--- config.mk ---
export PLATFORM = ihp-sg13g2
export DESIGN_NAME = cordic_result_packer
export DESIGN_NICKNAME = d
export VERILOG_FILES = /design/src/rtl/cordic_result_packer.sv
export SDC_FILE = /design/constraint.sdc
export NUM_CORES = 1
export LEC_CHECK = 0
export BUFFER_PORTS_ARGS = -buffer_cell sg13g2_buf_2
export CORE_MARGIN = 17
export CORE_UTILIZATION = 40
export CTS_CLUSTER_DIAMETER = 100
export DETAILED_ROUTE_END_ITERATION = 10
export PLACE_DENSITY_LB_ADDON = 0.25
export SLEW_MARGIN = 20
export SYNTH_ARGS = -nofsm -noshare
export SYNTH_HDL_FRONTEND = slang
export SYNTH_SLANG_ARGS = --single-unit
--- constraint.sdc ---
create_clock -name clk -period 7.05 [get_ports clk]
set_input_delay 1.0575 -clock clk [delete_from_list [all_inputs] [get_ports clk]]
set_output_delay 1.0575 -clock clk [all_outputs]
set_load 0.01 [all_outputs]
--- src/rtl/cordic_result_packer.sv ---
// cordic_result_packer
// Converts the CORDIC core's signed Q2.FRAC_BITS sine/cosine pair back to
// IEEE-754 single precision. The quarter-turn folding applied by the angle
// front end is undone first. Each channel is then normalised, rounded to
// nearest with ties to even, and packed.
// Optional build macro: CLAMP_UNIT_EN. When it is defined, any magnitude
// above 1.0 is forced to exactly +/-1.0 to absorb CORDIC gain overshoot.
module cordic_result_packer #(
    parameter int WIDTH     = 32,
    parameter int FRAC_BITS = WIDTH - 2
) (
    input  logic             clk,
    input  logic             rst,
    input  logic             valid_in,
    input  logic [WIDTH-1:0] sin_in,
    input  logic [WIDTH-1:0] cos_in,
    input  logic [2:0]       flips,
    output logic [31:0]      sin_out,
    output logic [31:0]      cos_out,
    output logic             done,
    output logic             ready
);

    // One extra bit so that negating -2.0 stays representable.
    localparam int MW = WIDTH + 1;
    localparam logic [MW-1:0] ONE_MAG = {{(MW-1){1'b0}}, 1'b1} << FRAC_BITS;

    typedef enum logic [2:0] {
        IDLE   = 3'd0,
        ROTATE = 3'd1,
        MAG    = 3'd2,
        NORM   = 3'd3,
        PACK   = 3'd4,
        DONE   = 3'd5
    } state_t;

    state_t state_reg, state_next;

    logic [WIDTH-1:0]     sin_cap_reg, cos_cap_reg;
    logic [2:0]           flips_reg;
    logic signed [MW-1:0] rot_reg  [2];   // index 0 = sine, 1 = cosine
    logic [1:0]           sign_reg;
    logic [MW-1:0]        mag_reg  [2];
    logic [MW-1:0]        norm_reg [2];
    logic [7:0]           exp_reg  [2];
    logic [31:0]          sin_out_reg, cos_out_reg;
    logic                 done_reg;

    logic accept;

    // Still busy during the done cycle; the next request is taken one edge later.
    assign ready  = (state_reg == IDLE) && !done_reg;
    assign accept = valid_in && ready;

    // ------------------------------------------------------------------
    // Quadrant unfolding: rotate by k = (-flips) mod 4 quarter turns.
    // ------------------------------------------------------------------
    logic signed [MW-1:0] sin_ext, cos_ext, rot_s, rot_c;
    logic [2:0]           neg_flips;
    logic [1:0]           quad;
    logic                 unused_flip_msb;

    assign sin_ext         = {sin_cap_reg[WIDTH-1], sin_cap_reg};
    assign cos_ext         = {cos_cap_reg[WIDTH-1], cos_cap_reg};
    assign neg_flips       = 3'd0 - flips_reg;
    assign quad            = neg_flips[1:0];
    assign unused_flip_msb = neg_flips[2];

    // Select and negate the captured pair according to the quadrant.
    always_comb begin
        rot_s = sin_ext;
        rot_c = cos_ext;
        case (quad)
            2'd0: begin rot_s = sin_ext;  rot_c = cos_ext;  end
            2'd1: begin rot_s = cos_ext;  rot_c = -sin_ext; end
            2'd2: begin rot_s = -sin_ext; rot_c = -cos_ext; end
            default: begin rot_s = -cos_ext; rot_c = sin_ext; end
        endcase
    end

    // ------------------------------------------------------------------
    // Per-channel magnitude, normalisation and packing.
    // ------------------------------------------------------------------
    logic [MW-1:0] mag_next  [2];
    logic [MW-1:0] norm_next [2];
    logic [7:0]    exp_next  [2];
    logic [31:0]   word_next [2];

    genvar gi;
    generate
        for (gi = 0; gi < 2; gi++) begin : g_chan
            logic [5:0]  lead;
            logic [5:0]  shamt;
            logic [23:0] mant;
            logic        guard_bit, sticky_bit, round_up;
            logic [24:0] mant_sum;
            logic [7:0]  exp_fin;
            logic [22:0] frac;
            logic [31:0] word;
            logic        unused_hidden;

            assign mag_next[gi] = rot_reg[gi][MW-1] ? (~rot_reg[gi] + 1'b1) : rot_reg[gi];

            // Priority encoder: the highest set bit wins.
            always_comb begin
                lead = '0;
                for (int b = 0; b < MW; b++) begin
                    if (mag_reg[gi][b]) lead = 6'(b);
                end
            end

            assign shamt         = 6'(MW - 1) - lead;
            assign norm_next[gi] = mag_reg[gi] << shamt;
            assign exp_next[gi]  = 8'd127 + {2'b00, lead} - 8'(FRAC_BITS);

            // 24 kept bits, then guard and sticky for ties-to-even.
            assign mant       = norm_reg[gi][MW-1 -: 24];
            assign guard_bit  = norm_reg[gi][MW-25];
            assign sticky_bit = |norm_reg[gi][MW-26:0];
            assign round_up   = guard_bit & (sticky_bit | mant[0]);
            assign mant_sum   = {1'b0, mant} + {24'd0, round_up};
            assign exp_fin    = mant_sum[24] ? (exp_reg[gi] + 8'd1) : exp_reg[gi];
            assign frac       = mant_sum[24] ? 23'd0 : mant_sum[22:0];
            assign unused_hidden = mant_sum[23];

            // Assemble the final word; zero never carries a sign.
            always_comb begin
                word = {sign_reg[gi], exp_fin, frac};
                if (mag_reg[gi] == '0) begin
                    word = 32'd0;
                end
`ifdef CLAMP_UNIT_EN
                else if (mag_reg[gi] > ONE_MAG) begin
                    word = {sign_reg[gi], 8'd127, 23'd0};
                end
`else
                else if (mag_reg[gi] > ONE_MAG) begin
                    word = {sign_reg[gi], exp_fin, frac};
                end
`endif
            end

            assign word_next[gi] = word;
        end
    endgenerate

    // Next-state logic: fixed one-cycle walk through the stages.
    always_comb begin
        state_next = state_reg;
        case (state_reg)
            IDLE:    if (accept) state_next = ROTATE;
            ROTATE:  state_next = MAG;
            MAG:     state_next = NORM;
            NORM:    state_next = PACK;
            PACK:    state_next = DONE;
            DONE:    state_next = IDLE;
            default: state_next = IDLE;
        endcase
    end

    // State register and per-stage datapath registers.
    always_ff @(posedge clk or posedge rst) begin
        if (rst) begin
            state_reg   <= IDLE;
            sin_cap_reg <= '0;
            cos_cap_reg <= '0;
            flips_reg   <= '0;
            sign_reg    <= '0;
            sin_out_reg <= '0;
            cos_out_reg <= '0;
            done_reg    <= 1'b0;
            for (int i = 0; i < 2; i++) begin
                rot_reg[i]  <= '0;
                mag_reg[i]  <= '0;
                norm_reg[i] <= '0;
                exp_reg[i]  <= '0;
            end
        end else begin
            state_reg <= state_next;
            done_reg  <= (state_reg == DONE);
            case (state_reg)
                IDLE: begin
                    if (accept) begin
                        sin_cap_reg <= sin_in;
                        cos_cap_reg <= cos_in;
                        flips_reg   <= flips;
                    end
                end
                ROTATE: begin
                    rot_reg[0] <= rot_s;
                    rot_reg[1] <= rot_c;
                end
                MAG: begin
                    for (int i = 0; i < 2; i++) begin
                        mag_reg[i]  <= mag_next[i];
                        sign_reg[i] <= rot_reg[i][MW-1];
                    end
                end
                NORM: begin
                    for (int i = 0; i < 2; i++) begin
                        norm_reg[i] <= norm_next[i];
                        exp_reg[i]  <= exp_next[i];
                    end
                end
                PACK: begin
                    sin_out_reg <= word_next[0];
                    cos_out_reg <= word_next[1];
                end
                default: ;
            endcase
        end
    end

    assign sin_out = sin_out_reg;
    assign cos_out = cos_out_reg;
    assign done    = done_reg;

endmodule

==> results of run 1 <==
## area by class of cell
cell class | count | share of cell area
Multi-Input combinational cell | 1807 | 0.477
Sequential cell | 348 | 0.376
Timing Repair Buffer | 420 | 0.0726
Clock buffer | 58 | 0.0575
Inverter | 135 | 0.0162
Clock inverter | 4 | 0.000680
## worst paths after layout
check	startpoint	to	slack, ns	cells after the start
worst max-delay path	mag_reg[43]$_DFFE_PP0P_	sin_out[14]$_DFFE_PP0P_	3.88	13
worst max register to register	mag_reg[43]$_DFFE_PP0P_	sin_out[14]$_DFFE_PP0P_	3.88	13
max in group asynchronous	rst	cos_out[15]$_DFFE_PP0P_	4.56	8
min in group asynchronous	rst	rot_reg[64]$_DFFE_PP0P_	1.04	2
worst min-delay path	cos_out[13]$_DFFE_PP0P_	cos_out[13]$_DFFE_PP0P_	0.28	2
worst min register to register	cos_out[13]$_DFFE_PP0P_	cos_out[13]$_DFFE_PP0P_	0.28	2
## per-layer routing
metal	GRT usage	vias to the layer above	wire length, um
Metal4	0.00207	4	2510
Metal3	0.140	386	39700
Metal2	0.186	8660	40000
Metal5	0	-	6
Metal1	-	9706	-
## critical path: cells and delay by family (launching register included)
kind / cells / cell delay (ns)
buffers and inverters: 4 / 0.87
DFF: 1 / 0.18
AOI/OAI and AO/OA: 5 / 1.57
and+or+nand+nor: 4 / 0.44
## kinds of logic after synthesis
kind of cell / count (synthesis) / synth area share
flops: 348 / 0.398
compound gates: 566 / 0.132
mux: 251 / 0.149
buf+inv: 514 / 0.0966
simple gates: 834 / 0.171
xor+xnor: 156 / 0.0529
## through the flow
stage,setup slack (ns),utilization,cell area (um^2)
after floorplan,2.83,-,42800
after global placement,4.00,0.402,42700
after detailed placement,3.94,0.402,42700
after CTS,3.95,0.427,45300
after global routing,3.63,0.427,45300
final,3.88,0.427,45300
## layout by cell type, fill, tap and decap left out, types with 27 or more instances in the layout
cell / synthesis / routed
sg13g2_xnor2_1: 112 / 112
sg13g2_o21ai_1: 296 / 296
sg13g2_a21oi_1: 117 / 117
sg13g2_a21o_1: 81 / 81
sg13g2_mux2_1: 160 / 160
sg13g2_nor2_1: 124 / 124
sg13g2_dfrbpq_1: 348 / 348
sg13g2_nand2b_1: 52 / 52
sg13g2_nand3_1: 78 / 78
sg13g2_a22oi_1: 43 / 43
sg13g2_nor4_1: 41 / 41
sg13g2_nor3_1: 100 / 100
sg13g2_buf_1: 242 / 286
sg13g2_a221oi_1: 29 / 29
sg13g2_xor2_1: 44 / 44
sg13g2_buf_16: 0 / 57
sg13g2_nand2_1: 261 / 261
sg13g2_buf_2: 77 / 134
sg13g2_or2_1: 27 / 27
sg13g2_and2_1: 50 / 50
sg13g2_mux4_1: 91 / 91
sg13g2_inv_1: 135 / 135
==> run summary, run 1 <==
After the last flow step, the layout net total stands at approximately 2.8k. In the final layout, the share of cells above drive strength 1 is 0.0765. The slew at the pin with the worst max-slew slack is slightly below 0.6 ns. The final max-slew violation count was 0. The antenna diode instance count came out at 0. The category of the most critical setup path is reg -> reg.

The net count after synthesis is 2739. The largest fanout on the critical path is 8. The final critical-path required period came out at around 3.2 ns. In the final layout, flip-flops and latches occupy 0.0170 mm^2. The run finished with clean final reports. The number of max-fanout violations in the final report came out at 0.

The count of filler cells inserted in the layout came out at 6425. After synthesis, the most frequently instantiated cells are 348 x sg13g2_dfrbpq_1, 296 x sg13g2_o21ai_1, 261 x sg13g2_nand2_1. The final HPWL from detailed placement came out at roughly 66000 um. Data on the critical path arrives at its endpoint at about 3.3 ns. The worst-case clock skew is between 0.01 and 0.015 ns. Setup repair after global routing left no endpoint under its margin. For this run, the total global-route usage over all layers was measured as 0.0808. The number of tap cells inserted is 0. Excluding fillers, the count of instances in the completed layout stands at ~2.8k. The full die area is 0.130 mm^2.

The number of buffers added to fix hold violations after cts is 0. Walking the worst path, the cells encountered are buf_1 -> nor4_1 -> o21ai_1 -> nand3_1 -> a221oi_1 -> nor3_1 -> a221oi_1 -> inv_1 -> a221oi_1 -> buf_1 -> buf_1 -> nor3_1 -> a21o_1. The multi-input combinational cell area came out at 0.0216 mm^2. The type of the most critical hold path is reg -> reg. The sequential cell area fraction in the yosys report came out at 0.398.

The via count normalized by instance count is 6.77. The area added between synthesis and finish came out at 5.92%. The number of buffers inserted by port buffering came out at 134. The width of the die is approximately 360 um. The detailed-route wire length per cell came out at 29.7 um. The instance count after placement with tap cells included came out at about 2.7k. The area fraction of the dominant cell type after synthesis came out at 0.398. The die boundary height came out at roughly 360 um. The setup fix buffers added after clock tree synthesis is 0. The flop and latch count out of synthesis came out at around 350. In this run the tightest slew margin relative to its limit is 0.770. The setup TNS came out at 0 ns. The post-route fraction of the period consumed by the critical path came out at 0.450.

The total overflow left after global routing is 0. The clock-pin slew reported for the worst setup and hold paths after clock tree synthesis is ~0.02 ns. TritonCTS built the clock tree. The detailed router finished its first iteration with between 1k and 1.5k violations. The setup violation total in the final timing report came out at 0. The netlist uses 35 different library cells. By area the synthesized netlist is led by sg13g2_dfrbpq_1 40%, sg13g2_mux4_1 8.1%, sg13g2_mux2_1 6.8%. At the worst endpoint, the required time is about 7.2 ns. The aggregate routed wire length came out at 82200 um.

The I/O pin count came out at around 140. The worst setup path is launched from a flip-flop. The library cell occupying the most area in the post-synthesis netlist is sg13g2_dfrbpq_1.

The number of antenna violations at the first check in global routing came out at 0. In the synthesized netlist the dominant register cell turns out to be sg13g2_dfrbpq_1. On the critical path, the stage with the largest delay is an instance of sg13g2_a221oi_1. The leading cell type by number of instances after synthesis is sg13g2_dfrbpq_1. The number of CTS-inserted buffers is 54. The mapped netlist covers between 0.04 and 0.05 mm^2. The number of nets with antenna violations after routing came out at 0. The buffer depth of the longest clock path came out at 3.

The total DRC errors in the routed layout is 0. The number of H-tree levels is 3. The maximum number of pins on one net before global-route repair came out at 9. The final route contains approximately 19k vias. The number of violations of the max-capacitance limit is 0. The number of sinks driven by the clock tree is about 350. The first global-routing pass estimated between 100000 and 150000 um of wire. The mean cell area of the mapped netlist is between 15 and 20 um^2. For this run, the number of Yosys warnings is 1. The count of mapped cells out of synthesis came out at ~2.7k. The starting density of the core came out at 0.403.

Post-CTS repair changed the size of 0 cells. The iteration count of the initial detailed-routing pass came out at 5. The highest clock rate came out at 315 MHz. The endpoint type of the worst setup path is a flip-flop. The number of hold violations in the final report came out at 0.

Final hold analysis gives a worst-case slack of about 0.28 ns. In this design, the stage delay of the slowest critical-path cell is between 0.5 and 0.6 ns. The number of global-route vias before repair came out at between 15k and 20k. In this run the standard cell core region covers 0.106 mm^2. The clock latency reported for the late side of the worst-skew pair is a little under 0.3 ns. The floorplan has between 80 and 90 rows. The weighted congestion at the end of routability-driven global placement is about 0.51.

The tree is rooted in a sg13g2_buf_16.
Power of run 1 is left out: the tool's default activity adds up to more than one toggle a clock period on the data nets, which glitch-free logic cannot reach.
==> inputs of run 2 (changes only) <==
--- a/config.mk
+++ b/config.mk
@@ -5,6 +5,7 @@
 export SDC_FILE = /design/constraint.sdc
 export NUM_CORES = 1
 export LEC_CHECK = 0
+export ABC_AREA = 1
 export BUFFER_PORTS_ARGS = -buffer_cell sg13g2_buf_2
 export CORE_MARGIN = 17
 export CORE_UTILIZATION = 40
==> constraint.sdc (replaced) <==
create_clock -name clk -period 2.56 [get_ports clk]
set_input_delay 0.384 -clock clk [delete_from_list [all_inputs] [get_ports clk]]
set_output_delay 0.384 -clock clk [all_outputs]
set_load 0.01 [all_outputs]
==> run 2 against run 1 <==
  * The flow now finishes with violations (negative setup slack)
  * First-iteration DRC count rose by 18%
  * Non-clock buffer count rose by 582
  * Final cell count rose by 41%
  * Die area fell by 6.5%
  * Count of clock-buffer cells in the layout rose by 4
  * Via count rose by 24%
  * Highest routed layer unchanged
==> run summary, run 2 <==
The flow ran to the end, but the final reports show violations. The final reports fail on negative setup slack. The area share of xor/xnor cells in the synthesized design came out at 0.0398. The via count came out at between 20k and 25k. The area added between synthesis and finish is 27.6%.

The final critical-path required period came out at between 2 and 3 ns. The detailed-route wire length per cell is ~25 um. The highest clock rate came out at roughly 340 MHz. The first global-routing pass estimated 146000 um of wire. The dominant combinational cell family by area after synthesis is simple AND/OR/NAND/NOR gates. In the final layout, the share of cells above drive strength 1 is 0.192. The average instance in the mapped netlist occupies between 10 and 15 um^2. The number of buffers and inverters on the critical path is 4.

In this run the number of H-tree levels came out at 3. The post-layout instance area is about 0.051 mm^2. For this run, design rule violations remaining after detail routing come to 0.

The detailed router's first-iteration violation count came out at roughly 1.3k. In the routed layout, each cell is associated on average with a via count of 5.94. The aggregate routed wire length is between 90000 and 100000 um. The weighted congestion at the end of routability-driven global placement came out at ~0.54. The post-route total power is 0.0326 W.

The iteration count of the initial detailed-routing pass is 5. The worst-case clock skew came out at 0.00988 ns. The largest individual stage delay along the critical path comes from the cell sg13g2_dfrbpq_1. Setup repair after global routing could not meet its margin everywhere. Of all cell types, the one taking the most synthesized area is sg13g2_dfrbpq_1. After floorplanning, the core was divided into between 80 and 90 placement rows.

The setup path with the least slack is of type reg -> reg. The endpoint of the worst-slack reg-to-reg timing path is mag_reg[63]$_DFFE_PP0P_. The buffer depth of the longest clock path is 3. In the post-route analysis, the smallest setup slack over all paths is -0.361 ns. For the pin with the worst max-slew slack, the measured transition is roughly 0.5 ns. The full die area is 0.122 mm^2.

Leaving out fill and tap cells, the most frequent cell in the layout is sg13g2_buf_1. The clock-pin slew reported for the worst setup and hold paths after clock tree synthesis is approximately 0.030 ns. The post-synthesis cell area is roughly 0.040 mm^2. The core region is 0.0976 mm^2. The number of nets with antenna violations after routing is 0.

The proportion of synthesized area in mux cells is 0.00553. The clock latency reported for the late side of the worst-skew pair came out at roughly 0.29 ns. Yosys instantiated no cell more often than sg13g2_nand2_1. The largest fanout on the critical path came out at 2.

The number of buffers inserted by port buffering is 134. The count of filler cells inserted in the layout came out at ~5.7k. The number of CTS-inserted buffers came out at 56.

The number of hold violations in the final report is 0. The worst register-to-register path begins at rot_reg[33]$_DFFE_PP0P_. The number of max-fanout violations in the final report is 0. The kind of cell adding the most delay to the critical path is simple AND/OR/NAND/NOR gates. Synthesis produced a netlist whose cell count is approximately 3.1k. The most used cell along the critical path is sg13g2_nor2_2. The area fraction of the dominant cell type after synthesis is 0.429. The sequential cell area fraction in the yosys report came out at 0.429. The antenna diode instance count came out at 0. The maximum number of pins on one net before global-route repair came out at 9. The total congestion overflow is 0. At the worst endpoint, the required time is between 2 and 3 ns. The hold-critical path depth is 3.

The number of tap cells inserted came out at 0. The most used flip-flop cell after synthesis is sg13g2_dfrbpq_1. The min-delay analysis places its worst path in the category in -> reg. The number of violations of the max-capacitance limit is 0.

The final max-slew violation count is 0. The worst hold path begins at cos_in[18]. In this run the static leakage power is approximately 3200 nW.

Dividing the final minimum period by the clock period gives 1.14. The setup violation total in the final timing report came out at 45. The worst setup path is captured at a flip-flop. By area the synthesized netlist is led by sg13g2_dfrbpq_1 43%, sg13g2_nand2_1 12%, sg13g2_nor2_1 8.2%.

Synthesis produced a netlist with a net count of 3145. The worst hold slack after final layout is around 0.28 ns. The starting density of the core is 0.407. The area fraction in compound gates after synthesis came out at 0.130. The number of antenna violations at the first check in global routing was 0. The number of global-route vias before repair was between 20k and 25k.

The delay contributed by the slowest stage of the critical path came out at ~0.18 ns. The number of warnings issued by yosys is 1. Clock tree synthesis selected as its root buffer the cell sg13g2_buf_16. The worst reg2reg path depth came out at 31. The commonest cells after synthesis are 657 x sg13g2_nand2_1, 448 x sg13g2_nor2_1, 348 x sg13g2_dfrbpq_1.

The endpoint of the worst hold-timing path is cos_cap_reg[18]$_DFFE_PP0P_. Counting distinct cell types in the post-synthesis netlist gives 33. The worst relative slew slack is 0.801.

The clock tree from TritonCTS is done. The I/O pin count came out at between 100 and 150. The maximum vdd ir drop came out at about 23000 uV.

The arrival time of the worst setup path came out at about 3.1 ns. The die boundary height came out at between 300 and 400 um. The final HPWL from detailed placement came out at 72200 um.

The total track usage is 0.0980. STA classifies the critical path startpoint as a flip-flop. The net count of the finished layout came out at between 3k and 4k.

The number of sinks driven by the clock tree is 348. The fraction of the mapped netlist area in simple logic gates came out at 0.309. In the layout the commonest cells are 726 x sg13g2_buf_1, 439 x sg13g2_nand2_1, 390 x sg13g2_nor2_1, 335 x sg13g2_dfrbpq_1, 263 x sg13g2_inv_1.

The power per cell area came out at about 640 mW/mm^2. The width of the die is 349 um. In this run the cell area measured after placement is about 0.044 mm^2.

The slack of the worst reg-to-reg path came out at -0.36 ns. The flop and latch count out of synthesis is between 300 and 400.
==> run 2: changes by cell type in the layout (fill, tap and decap cells not counted), moves of 91 or more <==
cell            previous run  this run
sg13g2_buf_1             286       726
sg13g2_nor2_1            124       390
sg13g2_nand2_2             2       223
sg13g2_nand2_1           261       439
sg13g2_mux2_1            160        11
sg13g2_a21oi_1           117       255
sg13g2_nand3_1            78       216
sg13g2_inv_1             135       263
sg13g2_o21ai_1           296       183
sg13g2_mux4_1             91         0
==> run 2: metal layers <==
metal	vias up	global-route usage	wire (um)
Metal5	-	0	50
Metal3	819	0.162	43000
Metal1	11900	-	-
Metal2	10600	0.231	48100
Metal4	21	0.00565	5410
==> run 2: logic make-up after synthesis <==
kind of cell / Yosys count
AND/OR/NAND/NOR: 1551
AO/OA/AOI/OAI: 543
buffers and inverters: 512
flip-flops: 348
XOR/XNOR: 109
multiplexers: 12
==> run 2: worst min-delay path, delay by kind of cell <==
family | cells | cell delay [ns]
buffers and inverters | 1 | 0.05
and+or+nand+nor | 1 | 0.03
AOI/OAI and AO/OA | 1 | 0.03
==> run 2: how the worst max path moves through the flow <==
| stage | start | endpoint | slack [ns] | cells after the start |
|---|---|---|---|---|
| after floorplan | sin_cap_reg[1]$_DFFE_PP0P_ | rot_reg[31]$_DFFE_PP0P_ | -0.44 | 24 |
| after global placement | cos_cap_reg[1]$_DFFE_PP0P_ | rot_reg[64]$_DFFE_PP0P_ | -0.25 | 25 |
| after detailed placement | rot_reg[33]$_DFFE_PP0P_ | mag_reg[64]$_DFFE_PP0P_ | -0.29 | 29 |
| after CTS | cos_cap_reg[1]$_DFFE_PP0P_ | rot_reg[32]$_DFFE_PP0P_ | -0.23 | 26 |
| after global routing | sin_cap_reg[1]$_DFFE_PP0P_ | rot_reg[20]$_DFFE_PP0P_ | -0.58 | 30 |
| final | rot_reg[33]$_DFFE_PP0P_ | mag_reg[63]$_DFFE_PP0P_ | -0.36 | 31 |
==> run 2: layout make-up <==
type | count | area [um^2] | share of cell area
clock buffers | 62 | 2790 | 0.0550
clock inverters | 2 | 10.9 | 0.000215
inverters | 293 | 1680 | 0.0331
multi-input cells | 2215 | 20600 | 0.405
flip-flops and latches | 348 | 17100 | 0.337
repair buffers | 1002 | 8620 | 0.170
==> run 2: stage by stage <==
stage / worst slack, ns / utilization / TNS, ns / std cells
6_report: -0.361 / 0.520 / -7.95 / 3922
5_1_grt: -0.575 / 0.520 / -26.74 / 3922
4_1_cts: -0.226 / 0.497 / -3.51 / 3808
3_5_place_dp: -0.294 / 0.446 / -7.35 / 3535
3_3_place_gp: -0.254 / 0.446 / -3.08 / 3535
2_1_floorplan: -0.437 / - / -4.14 / 3075
==> run 2: timing repair <==
item	in CTS	in global routing
pin swaps	68	200
hold buffers	0	0
setup buffers	216	257
gates resized for setup	121	331
setup endpoints to repair	90	156
==> run 2: report_power, final <==
part           total (W)  internal, W  switching, W
clock            0.00519      0.00349       0.00170
sequential        0.0122       0.0109       0.00126
combinational     0.0152      0.00623       0.00898
(Power assumes the default switching activity.)
==> inputs of run 3 (changes only) <==
--- a/config.mk
+++ b/config.mk
@@ -12,6 +12,7 @@
 export CTS_CLUSTER_DIAMETER = 100
 export DETAILED_ROUTE_END_ITERATION = 10
 export PLACE_DENSITY_LB_ADDON = 0.25
+export SKIP_CTS_REPAIR_TIMING = 1
 export SLEW_MARGIN = 20
 export SYNTH_ARGS = -nofsm -noshare
 export SYNTH_HDL_FRONTEND = slang
==> run 3 against run 2 <==
  * The flow still finishes with violations (negative setup slack)
  * Worst hold slack gained 0.0033 ns
  * Global-route usage shrank 0.52 points
  * First-iteration DRC count is essentially flat
  * Setup slack gained 0.053 ns
  * Largest power group unchanged
  * Non-clock buffer count shrank 147
  * Design area shrank 2.7%
  * Sequential power is essentially flat
  * Critical endpoint is now rot_reg[31]$_DFFE_PP0P_
  * Critical path type unchanged
  * Count of clock-buffer cells in the layout is the same
==> run summary, run 3 (synthesized netlist as in run 2, its figures left out) <==
The via count is ~22k. The worst relative slew slack came out at 0.808. The area added between synthesis and finish is 24.2%. The worst path buffer plus inverter count came out at 1. Counting stages on the worst path, the most repeated cell is sg13g2_nor2_2.

The worst reg2reg path depth came out at 24. The endpoint type of the worst setup path is a flip-flop. The finished cells cover slightly below 0.05 mm^2. The reported leakage power came out at about 3300 nW. The number of antenna violations at the first check in global routing is 0.

After the last flow step, the layout net total stands at between 3k and 4k. The share of final-layout standard cells stronger than drive strength 1 came out at 0.184. The startpoint of the worst register-to-register path is sin_cap_reg[1]$_DFFE_PP0P_. The number of global-route vias before repair is 21.7k. The number of buffers inserted by port buffering came out at between 100 and 150. The least setup slack across all paths after layout came out at -0.308 ns.

At the end of the flow the core is filled with cells to 0.506. The total DRC errors in the routed layout is 0. The cell family contributing the most delay on the critical path is simple AND/OR/NAND/NOR gates.

No sink is reached through more buffers than the 3 on the longest clock path. The number of H-tree levels came out at 3. For this design, the slowest cell found on the critical path is sg13g2_dfrbpq_1. The endpoint of the worst hold-timing path is flips_reg[0]$_DFFE_PP0P_. After clock tree synthesis, the clock-pin slew on the worst setup and hold paths is ~0.02 ns. In the layout the commonest cells are 606 x sg13g2_buf_1, 461 x sg13g2_nand2_1, 394 x sg13g2_nor2_1, 335 x sg13g2_dfrbpq_1, 265 x sg13g2_inv_1. The most common cell after layout, fill and taps aside is sg13g2_buf_1. After detailed routing, the number of vias per cell comes to 5.96.

The flow ran to the end, but the final reports show violations. The final HPWL from detailed placement is roughly 72000 um. The placed instances occupy a cell area of around 0.044 mm^2. The final max-slew violation count is 0. The Metal3 wire length came out at ~42000 um. The later pin in the worst-skew pair is clocked with a latency of approximately 0.28 ns. The hold-critical path depth came out at 3. The starting density of the core is 0.407. The clock drives roughly 350 sinks. The aggregate routed wire length is roughly 93000 um. The final reports fail on negative setup slack. For the pin with the worst max-slew slack, the measured transition is 0.483 ns. The total stage count of the critical path came out at 24. The detailed router's first-iteration violation count is between 1k and 1.5k. The routed length on Metal2 is ~46000 um. The maximum number of pins on one net before global-route repair came out at 9.

STA puts the critical path data required time at about 2.7 ns. The beginning of the worst hold path is flips[0]. The critical path is of the reg -> reg type. The die boundary height is around 350 um. The cell sitting at the root of the clock tree is a sg13g2_buf_16.

After detailed routing, the Metal4 layer carries between 4000 and 5000 um of wire. The arrival time of the worst setup path is just over 3 ns. The power per cell area is around 650 mW/mm^2.

The weighted congestion at the end of routability-driven global placement came out at 0.536. The number of tap cells inserted is 0. The number of nets with antenna violations after routing came out at 0. The final critical-path required period is about 2.9 ns.

The number of max-fanout violations in the final report was 0. The maximum vdd ir drop came out at between 20000 and 25000 uV. The full die area is about 0.12 mm^2. The delay contributed by the slowest stage of the critical path came out at 0.18 ns. Setup repair after global routing could not meet its margin everywhere. The placement row count came out at 82. After detailed routing, the average wire length per cell comes to ~25 um. TritonCTS built the clock tree. Setup violations remaining at the end of the flow were counted as 33.

~140 I/O pins were placed. The highest clock rate is ~350 MHz. The largest fanout on the critical path is 3. The signal on the critical path passes through nor2_2 -> nand4_1 -> nor2_2 -> nand2b_2 -> nor2_2 -> nand4_1 -> nor2_2 -> nand3_1 -> nor2_2 -> nand3_1 -> nor2_2 -> nand3_1 -> nand2b_2 -> nor2_2 -> nand3_1 -> buf_4 -> nor2_2 -> nand3_1 -> nor2_2 -> nand3_1 -> nand2b_2 -> xnor2_1 -> a21oi_1 -> a21oi_2.

The count of filler cells inserted in the layout came out at 5762. The number of violations of the max-capacitance limit came out at 0. The first detailed-routing pass ran for 5 iterations. The number of hold violations in the final report came to 0.

The total track usage came out at 0.0927. The post-route total power is between 0.03 and 0.04 W. The number of antenna diodes in the final layout is 0. The slack of the worst reg-to-reg path came out at -0.31 ns. The first-pass GRT wire length is around 140000 um. The area of the core region is a little under 0.1 mm^2. The worst-case clock skew is around 0.0089 ns. The width of the die came out at between 300 and 400 um. The type of the most critical hold path is in -> reg. In this run the critical register-to-register path is captured at rot_reg[31]$_DFFE_PP0P_. The worst setup path is launched from a flip-flop. The number of CTS-inserted buffers is between 50 and 60.

The post-route fraction of the period consumed by the critical path came out at 1.12. The total congestion overflow is 0.
[run 3: worst max-delay path by stage]
stage | startpoint | end | slack [ns]
detailed placement | rot_reg[33]$_DFFE_PP0P_ | mag_reg[64]$_DFFE_PP0P_ | -0.29
finish | sin_cap_reg[1]$_DFFE_PP0P_ | rot_reg[31]$_DFFE_PP0P_ | -0.31
global route | cos_cap_reg[1]$_DFFE_PP0P_ | rot_reg[32]$_DFFE_PP0P_ | -0.56
CTS | sin_cap_reg[1]$_DFFE_PP0P_ | rot_reg[30]$_DFFE_PP0P_ | -0.30
global placement | cos_cap_reg[1]$_DFFE_PP0P_ | rot_reg[64]$_DFFE_PP0P_ | -0.25
floorplan | sin_cap_reg[1]$_DFFE_PP0P_ | rot_reg[31]$_DFFE_PP0P_ | -0.44
[run 3: worst reg2reg max path: cells and delay by family (launching register included)]
family	cells	stage delay (ns)
AOI/OAI and AO/OA	2	0.20
xor gates and xnor gates	1	0.14
buffers and inverters	1	0.10
DFF	1	0.18
and+or+nand+nor	20	2.14
[run 3: layer usage]
metal   share of wire  vias to the layer above  track usage
Metal1              -                    11600            -
Metal2           0.50                    10200        0.215
Metal3           0.45                      659        0.159
Metal4          0.049                        8      0.00238
Metal5        0.00024                        -            0
[run 3: final cells by class]
class                   count  area (um^2)  share of cell area
inverters                 293         1670              0.0338
flip-flops and latches    348        17100               0.346
clock inverters             2         10.9            0.000221
multi-input cells        2215        20400               0.413
clock buffers              62         2790              0.0565
repair buffers            855         7410               0.150
[run 3: power by group]
group	total [W]	switching (W)	internal [W]
Sequential	0.0121	0.00124	0.0109
Combinational	0.0147	0.00876	0.00593
Clock	0.00519	0.00170	0.00349
[run 3: metrics by stage]
stage | TNS, ns | worst slack [ns] | instances | hold slack (ns)
floorplan | -4.14 | -0.437 | 3075 | 0.267
global placement | -3.08 | -0.254 | 3535 | 0.280
detailed placement | -7.35 | -0.294 | 3535 | 0.283
CTS | -9.27 | -0.304 | 3599 | 0.235
global route | -21.79 | -0.560 | 3775 | 0.237
finish | -4.77 | -0.308 | 3775 | 0.283
